File: config.mk
export PLATFORM = ihp-sg13g2
export DESIGN_NAME = instr_feeder
export DESIGN_NICKNAME = d
export VERILOG_FILES = /design/src/rtl/instr_feeder_pkg.sv /design/src/rtl/instr_feeder_pc.sv /design/src/rtl/instr_feeder.sv
export SDC_FILE = /design/constraint.sdc
export NUM_CORES = 1
export LEC_CHECK = 0
export BUFFER_PORTS_ARGS = -buffer_cell sg13g2_buf_2
export CAP_MARGIN = 15
export CORE_MARGIN = 22
export CORE_UTILIZATION = 61
export DETAILED_ROUTE_END_ITERATION = 12
export PLACE_DENSITY = 0.86
export SLEW_MARGIN = 10
export SYNTH_ARGS = -nofsm -noshare
export SYNTH_HDL_FRONTEND = slang
export SYNTH_SLANG_ARGS = --single-unit
File: constraint.sdc
create_clock -name i_clk -period 3.4 [get_ports i_clk]
set_clock_uncertainty 0.2 [all_clocks]
set_input_delay 0.34 -clock i_clk [delete_from_list [all_inputs] [get_ports i_clk]]
set_output_delay 0.34 -clock i_clk [all_outputs]
set_load 0.005 [all_outputs]
File: src/rtl/instr_feeder_pkg.sv
// rtl/instr_feeder_pkg.sv - shared opcodes, word width and feeder state encoding
package instr_feeder_pkg;

    localparam int DATA_W = 9;

    localparam logic [2:0] OP_MV   = 3'b000;
    localparam logic [2:0] OP_MVI  = 3'b001;
    localparam logic [2:0] OP_ADD  = 3'b010;
    localparam logic [2:0] OP_SUB  = 3'b011;
    localparam logic [2:0] OP_HALT = 3'b111;

    typedef enum logic [2:0] {
        ST_IDLE,
        ST_FETCH,
        ST_WAIT,
        ST_IMMW,
        ST_ISSUE,
        ST_EXEC,
        ST_HALT
`ifdef FEEDER_SINGLE_STEP_EN
        , ST_STEPW
`endif
    } feeder_state_t;

    // Opcodes 100..110 have no proc implementation and would never raise Done.
    function automatic logic is_illegal(input logic [2:0] op);
        return op[2] && (op != OP_HALT);
    endfunction

endpackage

File: src/rtl/instr_feeder_pc.sv
// rtl/instr_feeder_pc.sv - program counter with reset load, +1/+2 steps and modulo wrap
module instr_feeder_pc #(
    parameter int ADDR_W   = 5,
    parameter int START_PC = 0
) (
    input  logic              i_clk,
    input  logic              i_rst_n,
    input  logic              i_inc1,
    input  logic              i_inc2,
    output logic [ADDR_W-1:0] o_pc,
    output logic [ADDR_W-1:0] o_pc_p1
);

    logic [ADDR_W-1:0] r_pc;

    // Natural ADDR_W-bit overflow gives the wrap from 2**ADDR_W-1 to 0.
    always_ff @(posedge i_clk or negedge i_rst_n) begin
        if (!i_rst_n) begin
            r_pc <= ADDR_W'(START_PC);
        end else if (i_inc2) begin
            r_pc <= r_pc + ADDR_W'(2);
        end else if (i_inc1) begin
            r_pc <= r_pc + ADDR_W'(1);
        end
    end

    assign o_pc    = r_pc;
    assign o_pc_p1 = r_pc + ADDR_W'(1);

endmodule

File: src/rtl/instr_feeder.sv
// rtl/instr_feeder.sv - fetch stage feeding proc DIN/Run from a sync ROM
// Optional single-step mode (Step input, STEPW state) when FEEDER_SINGLE_STEP_EN is defined.
module instr_feeder
    import instr_feeder_pkg::*;
#(
    parameter int ADDR_W   = 5,
    parameter int START_PC = 0
) (
    input  logic              i_clk,
    input  logic              i_rst_n,
    input  logic              i_start,
    input  logic              i_done,
`ifdef FEEDER_SINGLE_STEP_EN
    input  logic              i_step,
`endif
    input  logic [DATA_W-1:0] i_mem_rdata,
    output logic [ADDR_W-1:0] o_mem_addr,
    output logic [DATA_W-1:0] o_din,
    output logic              o_run,
    output logic              o_busy,
    output logic              o_halted,
    output logic              o_err,
    output logic [ADDR_W-1:0] o_pc
);

    feeder_state_t     r_state;
    logic              r_lat;
    logic [DATA_W-1:0] r_ir;
    logic [DATA_W-1:0] r_imm;

    logic [2:0]        w_op;
    logic              w_ir_mvi;
    logic              w_exec_done;
    logic              w_inc1;
    logic              w_inc2;
    logic [ADDR_W-1:0] w_pc;
    logic [ADDR_W-1:0] w_pc_p1;

    assign w_op        = i_mem_rdata[DATA_W-1 -: 3];
    assign w_ir_mvi    = (r_ir[DATA_W-1 -: 3] == OP_MVI);
    assign w_exec_done = (r_state == ST_EXEC) && i_done;
    assign w_inc2      = w_exec_done && w_ir_mvi;
    assign w_inc1      = (w_exec_done && !w_ir_mvi)
                       || ((r_state == ST_WAIT) && r_lat && is_illegal(w_op))
                       || ((r_state == ST_HALT) && i_start);

    instr_feeder_pc #(
        .ADDR_W   (ADDR_W),
        .START_PC (START_PC)
    ) u_pc (
        .i_clk   (i_clk),
        .i_rst_n (i_rst_n),
        .i_inc1  (w_inc1),
        .i_inc2  (w_inc2),
        .o_pc    (w_pc),
        .o_pc_p1 (w_pc_p1)
    );

    assign o_pc = w_pc;

    always_ff @(posedge i_clk or negedge i_rst_n) begin
        if (!i_rst_n) begin
            r_state    <= ST_IDLE;
            r_lat      <= 1'b0;
            r_ir       <= '0;
            r_imm      <= '0;
            o_mem_addr <= ADDR_W'(START_PC);
            o_din      <= '0;
            o_run      <= 1'b0;
            o_busy     <= 1'b0;
            o_halted   <= 1'b0;
            o_err      <= 1'b0;
        end else begin
            o_run <= 1'b0;
            case (r_state)
                ST_IDLE: begin
                    if (i_start) begin
                        o_busy  <= 1'b1;
                        r_state <= ST_FETCH;
                    end
                end
                ST_FETCH: begin
                    o_mem_addr <= w_pc;
                    r_lat      <= 1'b0;
                    r_state    <= ST_WAIT;
                end
                ST_WAIT: begin
                    if (!r_lat) begin
                        // Present PC+1 while the opcode is still in flight so an mvi
                        // immediate is already on mem_rdata in IMMW.
                        r_lat      <= 1'b1;
                        o_mem_addr <= w_pc_p1;
                    end else begin
                        r_ir <= i_mem_rdata;
                        if (w_op == OP_HALT) begin
                            o_busy   <= 1'b0;
                            o_halted <= 1'b1;
                            r_state  <= ST_HALT;
                        end else if (is_illegal(w_op)) begin
                            o_err   <= 1'b1;
                            r_state <= ST_FETCH;
                        end else if (w_op == OP_MVI) begin
                            r_state <= ST_IMMW;
                        end else begin
                            o_din   <= i_mem_rdata;
                            o_run   <= 1'b1;
                            r_state <= ST_ISSUE;
                        end
                    end
                end
                ST_IMMW: begin
                    r_imm   <= i_mem_rdata;
                    o_din   <= r_ir;
                    o_run   <= 1'b1;
                    r_state <= ST_ISSUE;
                end
                ST_ISSUE: begin
                    o_din   <= w_ir_mvi ? r_imm : r_ir;
                    r_state <= ST_EXEC;
                end
                ST_EXEC: begin
                    if (i_done) begin
`ifdef FEEDER_SINGLE_STEP_EN
                        r_state <= ST_STEPW;
`else
                        r_state <= ST_FETCH;
`endif
                    end
                end
                ST_HALT: begin
                    if (i_start) begin
                        o_halted <= 1'b0;
                        o_busy   <= 1'b1;
                        r_state  <= ST_FETCH;
                    end
                end
`ifdef FEEDER_SINGLE_STEP_EN
                ST_STEPW: begin
                    if (i_step) begin
                        r_state <= ST_FETCH;
                    end
                end
`endif
                default: begin
                    r_state <= ST_IDLE;
                end
            endcase
        end
    end

endmodule

### Yosys cells after proc, flatten, opt, wreduce, memory -nomap -nowiden

Index checks and enable logic that the tools add are counted.

* bits in registers: 45
* output and inout port bits: 23
* word-level logic and storage cells: 88

* add/subtract/negate cells: 2
* equal/unequal tests: 19
* mux-type cells: 31
* bitwise gates (word level): 1
* reductions and logical operators: 24

Operators by type and width (count)
* 9-bit two-way mux: 5
* 9-bit case mux with 3 select lines: 1
* 3-bit two-way mux: 6
* 3-bit case mux with 6 select lines: 1
* 5-bit two-way mux: 3
* 2-bit != test (second input constant): 7
* 3-bit == test (second input constant): 4
* 4-bit AND reduction: 3
* 1-bit two-way mux: 10
* 5-bit case mux with 2 select lines: 1
* 3-bit by 1-bit == test with 1-bit output (second input constant): 3
* 1-bit case mux with 2 select lines: 4
* 2-bit nonzero test: 4
* 1-bit logical AND: 7
* 3-bit by 2-bit == test with 1-bit output (second input constant): 2
* 5-bit by 1-bit adder with 5-bit output (second input constant): 1
* 5-bit by 2-bit adder with 5-bit output (second input constant): 1
* 5-bit AND reduction: 1
* 2-bit by 1-bit != test with 1-bit output (second input constant): 2
* 2-bit AND reduction: 2
* 3-bit zero test: 1
* 3-bit != test (second input constant): 1
* 3-bit AND reduction: 1
* 3-bit nonzero test: 1
* other kinds (4): 5

### Logic depth before layout (Yosys ltp)

Gate-level depths: netlist of the first run.

* word-level depth: 7
* gate-level depth with buffers: 7
* mapped depth without buffers: 4

### By module

From an unflattened synthesis of the first run, not the netlist that was laid out.

* cells, all modules: 234
* area, all modules: 4192.7 um2

Modules (own cells, without submodules)
* instr_feeder: times used 1, cells each 209, area each 3699.1 um2, sequential area each 1959.6 um2
* instr_feeder_pc: times used 1, cells each 25, area each 493.5 um2, sequential area each 244.9 um2

### Worst setup path after synthesis of the first run

Ideal clock, no wire load.

* path type: input port to flip-flop
* start point: input port i_mem_rdata[7]
* end point: register o_din[7]
* library setup time: 0.138 ns
* data arrival time: 0.949 ns
* required time: 3.062 ns
* setup slack: 2.113 ns
* stages on the path: 6
* buffers on the path: 2
* cell sequence: nand2b_1 > nand4_1 > buf_2 > and2_1 > buf_2 > a221oi_1

* longest elaborated chain between the ends: 5
* elaborated cells on any way between the ends: 13
* classes of those cells: eq/ne (6); mux (5); reduce/logical (2)

RTL lines
* start: declaration: RTL line instr_feeder.sv:16 `input logic [DATA_W-1:0] i_mem_rdata,`
* 9-bit two-way mux: RTL line instr_feeder.sv:102 `end else if (w_op == OP_MVI) begin`
* 9-bit two-way mux: RTL line instr_feeder.sv:99 `end else if (is_illegal(w_op)) begin`
* 9-bit two-way mux: RTL line instr_feeder.sv:95 `if (w_op == OP_HALT) begin`
* 9-bit two-way mux: RTL line instr_feeder.sv:88 `if (!r_lat) begin`
* 9-bit case mux with 3 select lines: RTL line instr_feeder.sv:75 `case (r_state)`
* end signal: assignment: RTL line instr_feeder.sv:105 `o_din <= i_mem_rdata;`
* end signal: assignment: RTL line instr_feeder.sv:113 `o_din <= r_ir;`
* end signal: assignment: RTL line instr_feeder.sv:118 `o_din <= w_ir_mvi ? r_imm : r_ir;`
* end: declaration: RTL line instr_feeder.sv:18 `output logic [DATA_W-1:0] o_din,`

Several ways; a longest one is shown, not always the timed one. The select of a mux whose other input is x is not followed.
A chain may end at the register's enable or synchronous reset.

### Worst setup path after layout of the first run

* start point: register r_state[0]
* end point: register o_din[1]

* longest elaborated chain between the ends: 3
* elaborated cells on any way between the ends: 10
* classes of those cells: eq/ne (7); mux (1); reduce/logical (2)

RTL lines
* start: declaration: RTL line instr_feeder.sv:26 `feeder_state_t r_state;`
* start signal: assignment: RTL line instr_feeder.sv:63 `r_state <= ST_IDLE;`
* start signal: assignment: RTL line instr_feeder.sv:79 `r_state <= ST_FETCH;`
* start signal: assignment: RTL line instr_feeder.sv:85 `r_state <= ST_WAIT;`
* 3-bit by 2-bit == test with 1-bit output / 3-bit == test (equally long branches): RTL line instr_feeder.sv:75
* 2-bit != test (no line) / 3-bit nonzero test (equally long branches)
* 5-bit AND reduction (no line)

Several ways; a longest one is shown, not always the timed one.

==> results.yml, run 1 <==
run_status:
  status: "finished clean"
min_path:
  whs_path_depth: 3
  min_path_type: "in -> reg"
  hp-start: "i_mem_rdata[4]"
  hold_end: "r_ir[4]"
cts:
  clk_latency_ns: 0.23
  post_cts_resized: 0
  clk_pin_slew_ns: 0.04
  htreeDepth: 3
  postCtsSetupBuffers: 0
  root_buffer: "buf_4"
  clock_sinks: 45
  clockBufferDepth: 2
  hold_buffers: 0
  cts_tree: "built"
  cts_buffers: 9
logic_synthesis:
  synth.top_cell.area_share_pct: 51.8
  postSynthAreaPerCell_um2: 16.8
  syn-cell-area_um2: 4260
  ys_ff_latch: 45
  synth-compound-area-share_pct: 16.0
  muxShareOfSynthArea_pct: 5.54
  synth-xor-area-share_pct: 3.07
  synth_flop_cell: "dfrbpq_1"
  synthTopCellsByCount: "dfrbpq_1 (45), inv_1 (25), o21ai_1 (22), nand2_1 (19), a22oi_1 (17)"
  synthDistinctLibCells: 27
  syn_nets: 267
  yosysWarnings: 1
  syn_inst: 254
  synth_top_area_cell: "dfrbpq_1"
  yosysMostFrequentCell: "dfrbpq_1"
  synth_comb_area_leader: "simple AND/OR/NAND/NOR gates"
  ys_top_cells_by_area: "dfrbpq_1 (52%), mux2_1 (5.5%), o21ai_1 (4.7%)"
  synthSimpleGateAreaFrac_pct: 17.5
  yosysSeqAreaShare_pct: 51.8
global_routing:
  antenna_found_initial: 0
  track_usage_pct: 6.94
  grt_pass1_vias: 2049
  grt_pass1_wl_um: 12500
  grt_max_degree: 9
  grt_util_metal4_pct: 0
  grt_busiest_layer: "Metal2"
  grt_use_metal3_pct: 10.9
  grtUsagemetal2_pct: 17.7
  grt_overflow: 0
sta:
  relSlewSlack_pct: 86.9
  hold_slack_ns: 0.0843
  fmax_mhz: 611
  setup_ws_ns: 1.76
  hold_viol_final: 0
  timing.setup.tns_ns: 0
  fanout_violations: 0
  finalSetupViolations: 0
  drv_slew: 0
  rsz0062_at_grt: "no"
  min_period_over_period_pct: 48.1
  period_minus_slack_ns: 1.64
  worstMarginPinSlew_ns: 0.329
worst_setup_path:
  rrSetupSlack_ns: 1.76
  timing.rr.start: "r_state[0]"
  reg2reg_depth: 7
  worst-setup-path-type: "reg -> reg"
  worstSetupEndpointType: "flop"
  cp.required_ns: 3.30
  startpoint_type: "flop"
  rr_endpoint: "o_din[1]"
  worstPathArrival_ns: 1.53
  crit_fanout: 8
flow_run:
  maxCapViolCount: 0
cells_and_area:
  drive_above_1_share_pct: 15.4
  final_util_pct: 72.0
  n_antenna_cell: 0
  finalNonFillerCells: 306
  nNetsFinal: 318
  area_growth_pct: 11.5
  design_area_um2: 4750
power_and_ir_drop:
  powerDensity_nw_per_um2: 428
  p_total_mw: 2.03
  p_leak_nw: 137
  vdd_drop_max_mv: 3.60
drt:
  initialDrtViolationCount: 129
  vias_per_cell: 6.53
  antenna_left: 0
  wl_um: 7810
  post_drt_wl_per_cell_um: 25.5
  drc: 0
  first_pass_iters: 4
  vias: 1999
place:
  place_area_um2: 4600
  place_congestion: 0.493
  dp_hpwl_um: 6090
  placedCellCount: 294
  port_buffers: 35
  detailedPlace.worstSlack_ns: 1.81
floorplanning:
  dieHeight_um: 128
  num_tap_cells: 0
  start_util_pct: 64.6
  die-width_um: 128
  core_um2: 6590
  row_count: 21
  ioPinCount: 36
  design.die.area_um2: 16300
## power breakdown
group / internal [mW] / switching [mW]
registers: 1.06 / 0.102
clock network: 0.0999 / 0.114
logic: 0.309 / 0.351
## sequential cells by signal, indices dropped and copies added, names as in the netlist
name and count:
o_mem_addr 5, o_halted 1, o_err 1, o_run 1, r_state 3, o_busy 1
r_imm 9, u_pc.o_pc 5, o_din 9, r_ir 9, r_lat 1
## worst max path at each step
stage / start / end / slack [ns] / depth (start not counted)
after global placement: i_mem_rdata[7] / o_din[7] / 1.86 / 6
after floorplan: i_mem_rdata[7] / o_din[7] / 2.11 / 6
after CTS: r_state[0] / o_din[1] / 1.78 / 7
after global routing: r_state[0] / o_din[7] / 1.67 / 6
final: r_state[0] / o_din[1] / 1.76 / 7
after detailed placement: r_state[0] / o_din[1] / 1.81 / 7
## critical path, stage by stage, from the launching register on
cell and delay [ns]:
dfrbpq_1 0.25, buf_1 0.19, nand3b_1 0.27, buf_1 0.18, buf_1 0.18, nor2_1 0.08, a221oi_1 0.05, a22oi_1 0.10
## placed cells by master, fill, tap and decap left out, drive strengths merged
cell type and instances:
nand2 19, inv 28, a21oi 11, a221oi 10
nor2 14, or2 2, nor4 1, and3 3
o21ai 22, nand4 6, nand2b 6, mux2 13
and4 2, nand3 2, a22oi 17, xor2 5
nor3 9, dfrbpq 45, a21o 4, xnor2 4
buf 65, nor2b 8, and2 6, nand3b 4
## area by class of cell
type / instances / area, um^2
flip-flops and latches: 45 / 2200
fillers: 322 / 1840
multi-input cells: 168 / 1790
repair buffers: 56 / 470
inverters: 25 / 136
clock buffers: 9 / 131
clock inverters: 3 / 16.3
## cell families after synthesis
family                    count (synthesis)
and+or+nand+nor                          82
AOI/OAI and AO/OA                        64
DFF                                      45
buffers and inverters                    41
muxes                                    13
xor gates and xnor gates                  9
## layer usage
layer   up-vias  wire length (um)  share of wire, %
Metal3       43              3580                46
Metal2      929              4020                52
Metal4        2               210               2.7
Metal1     1025                 -                 -
Metal5        -                 2             0.026
Power figures use the tool's default switching activity.
==> inputs of run 2 (changes only) <==
--- a/config.mk
+++ b/config.mk
@@ -8,9 +8,9 @@
 export BUFFER_PORTS_ARGS = -buffer_cell sg13g2_buf_2
 export CAP_MARGIN = 15
 export CORE_MARGIN = 22
-export CORE_UTILIZATION = 61
+export CORE_UTILIZATION = 51
 export DETAILED_ROUTE_END_ITERATION = 12
-export PLACE_DENSITY = 0.86
+export PLACE_DENSITY = 0.77
 export SLEW_MARGIN = 10
 export SYNTH_ARGS = -nofsm -noshare
 export SYNTH_HDL_FRONTEND = slang
==> constraint.sdc (replaced) <==
create_clock -name i_clk -period 1.4 [get_ports i_clk]
set_clock_uncertainty 0.2 [all_clocks]
set_input_delay 0.14 -clock i_clk [delete_from_list [all_inputs] [get_ports i_clk]]
set_output_delay 0.14 -clock i_clk [all_outputs]
set_load 0.005 [all_outputs]
==> run 2 against run 1 <==
  * Via count up 3.9%
  * Largest power group unchanged
  * Sequential power up 140%
  * Non-clock buffer count up 28
  * Critical path depth down 1
==> results.yml, run 2 (same netlist as run 1, synthesis figures left out) <==
power_and_ir_drop:
  switching_share_pct: 27.7
  p_clk_share_pct: 10.2
  p_leak_nw: 205
  internal_power_mw: 3.73
  vdd_drop_max_mv: 6.90
  p_switching_mw: 1.43
  p_seq_share_pct: 54.4
  combPwrFrac_pct: 35.4
  powerDensity_nw_per_um2: 997
  p_total_mw: 5.16
sta:
  drv_slew: 0
  fanout_violations: 0
  rsz0062_at_grt: "yes"
  fmax_mhz: 742
  timing.setup.tns_ns: 0
  relSlewSlack_pct: 90.6
  finalSetupViolations: 0
  min_period_over_period_pct: 96.2
  hold_viol_final: 0
  worstMarginPinSlew_ns: 0.236
  period_minus_slack_ns: 1.35
cts:
  cts_buffers: 9
  clk_latency_ns: 0.23
  clock_sinks: 45
  root_buffer: "buf_4"
  htreeDepth: 3
  clk_pin_slew_ns: 0.05
  clockBufferDepth: 2
  cts_tree: "built"
cells_and_area:
  mostFrequentLayoutCells: "dfrbpq_1 (43), buf_2 (40), inv_1 (27)"
  drive_above_1_share_pct: 19.8
  final_common_cell: "dfrbpq_1"
  nNetsFinal: 346
  fillCellCount: 393
  top_regs: "o_din x9, r_imm x9, r_ir x9"
  n_antenna_cell: 0
  area_growth_pct: 21.4
worst_setup_path:
  crit_fanout: 6
  worst-setup-path-type: "reg -> reg"
  worstSetupEndpointType: "flop"
  timing.rr.start: "r_state[1]"
  startpoint: "r_state[1]"
  cp.required_ns: 1.31
  worstPathArrival_ns: 1.26
  startpoint_type: "flop"
drt:
  vias: 2076
  wl_metal4_um: 480
  vias_per_cell: 6.22
  first_pass_iters: 4
  wl_metal3_um: 3740
  drc: 0
  initialDrtViolationCount: 98
  wl_metal2_um: 4070
  wl_um: 8290
  post_drt_wl_per_cell_um: 24.8
  antenna_left: 0
min_path:
  min_path_type: "in -> reg"
  hp-start: "i_done"
floorplanning:
  design.die.area_um2: 18300
  ioPinCount: 36
  start_util_pct: 53.7
  core_um2: 7930
  die-width_um: 135
  num_tap_cells: 0
  row_count: 23
  dieHeight_um: 135
place:
  place_congestion: 0.478
  port_buffers: 35
  dp_hpwl_um: 6170
flow_run:
  maxCapViolCount: 0
global_routing:
  antenna_found_initial: 0
  grt_pass1_wl_um: 13200
  track_usage_pct: 6.51
  grt_overflow: 0
  grt_max_degree: 9
  grt_pass1_vias: 2138
run_status:
  status: "finished clean"
## run 2: layout make-up
cell class	instances	area [um^2]	area share (%)
timing repair buffer	84	876	16.9
multi-input combinational	168	1800	34.8
inverter	25	138	2.67
clock inverter	3	16.3	0.316
clock buffer	9	131	2.53
sequential	45	2210	42.7
## run 2: final timing paths
| path | slack (ns) | cells past startpoint | endpoint |
|---|---|---|---|
| worst max-delay path | 0.05 | 6 | u_pc.o_pc[3] |
| worst min-delay path | 0.005 | 4 | r_state[2] |
| worst max register to register | 0.05 | 6 | u_pc.o_pc[3] |
| worst min register to register | 0.09 | 2 | o_busy |
| max in group asynchronous | 0.30 | 4 | u_pc.o_pc[2] |
| min in group asynchronous | 0.32 | 2 | r_ir[3] |
## run 2: what timing repair did
action	4_1_cts	5_1_grt
endpoints found under the hold margin	32	0
resized for setup	0	9
setup buffers	0	4
setup endpoints to repair	0	17
hold buffers	11	0
## run 2: worst max-delay path, stage by stage, from the launching register on
cell,delay [ns]
dfrbpq_1,0.23
buf_2,0.13
nor2b_2,0.12
a22oi_1,0.14
buf_1,0.13
a221oi_1,0.18
a21o_1,0.11
## run 2: power by group through the flow
| stage | logic, mW | clock network [mW] | registers [mW] |
|---|---|---|---|
| floorplan | 1.11 | 0 | 2.77 |
| global placement | 1.74 | 0 | 2.81 |
| detailed placement | 1.77 | 0 | 2.83 |
| CTS | 1.81 | 0.535 | 2.81 |
| global route | 2.01 | 0.576 | 2.86 |
| finish | 1.83 | 0.526 | 2.81 |
## run 2: metrics by stage
step	util (%)	area (um^2)	instances	hold slack, ns	worst slack [ns]
after floorplan	-	4260	254	0.0356	0.126
after global placement	60.3	4780	307	0.0710	0.0831
after detailed placement	60.3	4780	307	0.0799	0.0441
after CTS	64.4	5110	330	0.00236	0.0215
after global routing	65.2	5170	334	0.0217	-0.0153
final	65.2	5170	334	0.00478	0.0527
## run 2: routing by layer
layer	global-route usage (%)	share of wire (%)
Metal2	16.1	49
Metal3	10.4	45
Metal4	0.290	5.8
Metal5	0	0
==> inputs of run 3 (changes only) <==
--- a/config.mk
+++ b/config.mk
@@ -11,6 +11,7 @@
 export CORE_UTILIZATION = 51
 export DETAILED_ROUTE_END_ITERATION = 12
 export PLACE_DENSITY = 0.77
+export RECOVER_POWER = 100
 export SLEW_MARGIN = 10
 export SYNTH_ARGS = -nofsm -noshare
 export SYNTH_HDL_FRONTEND = slang
==> run 3 against run 2 <==
  * Final cell count stayed put
  * Via count fell by 0.39%
  * Sequential share of layout area increased by 0.27 points
  * Die area unchanged
  * Setup slack got worse by 0.0031 ns
  * Design area shrank 0.63%
  * Wire length up 0.49%
  * Clock power about the same
  * Register-to-register slack barely moved
  * Largest cell class unchanged
  * Largest power group unchanged
==> results.yml, run 3 (same netlist as run 1, synthesis figures left out) <==
sta:
  drv_slew: 0
  relSlewSlack_pct: 90.8
  timing.setup.tns_ns: 0
  rsz0062_at_grt: "yes"
  fmax_mhz: 741
  worstMarginPinSlew_ns: 0.231
  hold_viol_final: 0
  fanout_violations: 0
  period_minus_slack_ns: 1.35
  finalSetupViolations: 0
  min_period_over_period_pct: 96.5
min_path:
  min_path_type: "in -> reg"
  whs_path_depth: 4
place:
  place_congestion: 0.478
  port_buffers: 35
  dp_hpwl_um: 6170
  place_area_um2: 4780
drt:
  initialDrtViolationCount: 135
  wl_metal3_um: 3760
  vias_per_cell: 6.19
  wl_metal2_um: 4180
  wl_um: 8330
  vias: 2068
  drc: 0
  wl_metal4_um: 395
  highest_layer: "Metal4"
  post_drt_wl_per_cell_um: 25.0
  antenna_left: 0
  first_pass_iters: 4
worst_setup_path:
  worstPathArrival_ns: 1.26
  cp.depth: 6
  reg2reg_depth: 6
  crit_fanout: 6
  slowest_stage: "dfrbpq_1"
  worstSetupEndpointType: "flop"
  cp_top_family: "compound AO/OA/AOI/OAI gates"
  max_stage_delay_ns: 0.24
  cp.required_ns: 1.31
  worst-setup-path-type: "reg -> reg"
  cp_num_buf_inv: 2
  cp_cell_sequence: "buf_2, and2_1, a22oi_1, buf_1, a221oi_1, a21o_1"
  startpoint_type: "flop"
cells_and_area:
  top_regs: "o_din x9, r_imm x9, r_ir x9"
  drive_above_1_share_pct: 16.8
  mostFrequentLayoutCells: "dfrbpq_1 (43), buf_1 (35), buf_2 (31)"
  seq_area_um2: 2210
  nNetsFinal: 346
  fillCellCount: 400
  multi_input_area_um2: 1800
  final_util_pct: 64.8
  design_area_um2: 5140
  area_growth_pct: 20.7
  n_antenna_cell: 0
  final_common_cell: "dfrbpq_1"
flow_run:
  maxCapViolCount: 0
floorplanning:
  row_count: 23
  num_tap_cells: 0
  ioPinCount: 36
  dieHeight_um: 135
  core_um2: 7930
  design.die.area_um2: 18300
  die-width_um: 135
  start_util_pct: 53.7
cts:
  cts_tree: "built"
  cts_buffers: 9
  htreeDepth: 3
  clk_latency_ns: 0.23
  clockBufferDepth: 2
  clock_sinks: 45
  clk_pin_slew_ns: 0.05
  root_buffer: "buf_4"
power_and_ir_drop:
  p_leak_nw: 205
  vdd_drop_max_mv: 6.89
  powerDensity_nw_per_um2: 1000
global_routing:
  grt_pass1_vias: 2138
  track_usage_pct: 6.51
  grt_overflow: 0
  grt_max_degree: 9
  grt_pass1_wl_um: 13200
  antenna_found_initial: 0
run_status:
  status: "finished clean"
## run 3: what timing repair did
action	4_1_cts	5_1_grt
endpoints found under the setup margin	0	17
setup buffers	0	4
hold buffers	11	0
endpoints found under the hold margin	32	0
resized for setup	0	9
## run 3: layout make-up
class / instances / share of cell area, %
repair buffers: 84 / 16.4
flip-flops and latches: 45 / 43.0
inverters: 25 / 2.68
clock inverters: 3 / 0.318
clock buffers: 9 / 2.54
multi-input cells: 168 / 35.1
## run 3: report_power, final
group | switching, mW | internal, mW
clock | 0.285 | 0.243
combinational | 0.910 | 0.895
sequential | 0.234 | 2.57
total | 1.43 | 3.71
## run 3: worst min-delay path: stages
cell and delay, ns:
buf_2 0.06, a21oi_1 0.06, o21ai_1 0.10, nand2_1 0.05
## run 3: final timing paths
kind,slack (ns),endpoint,from
worst min-delay path,0.004,r_state[2],i_done
max in group asynchronous,0.13,u_pc.o_pc[2],i_rst_n
worst max-delay path,0.05,u_pc.o_pc[3],r_state[1]
min in group asynchronous,0.40,r_ir[3],i_rst_n
worst min register to register,0.09,o_busy,o_busy
worst max register to register,0.05,u_pc.o_pc[3],r_state[1]
## run 3: layer usage
layer | track usage (%) | up-vias
Metal5 | 0 | -
Metal1 | - | 1079
Metal2 | 16.1 | 920
Metal4 | 0.290 | 0
Metal3 | 10.4 | 69
## run 3: metrics by stage
step,cells,worst slack [ns],total power [mW],hold slack (ns)
after floorplan,254,0.126,3.88,0.0356
after global routing,334,-0.0153,5.42,0.0217
final,334,0.0496,5.14,0.00428
after CTS,330,0.0215,5.15,0.00236
after global placement,307,0.0831,4.55,0.0710
after detailed placement,307,0.0441,4.60,0.0799
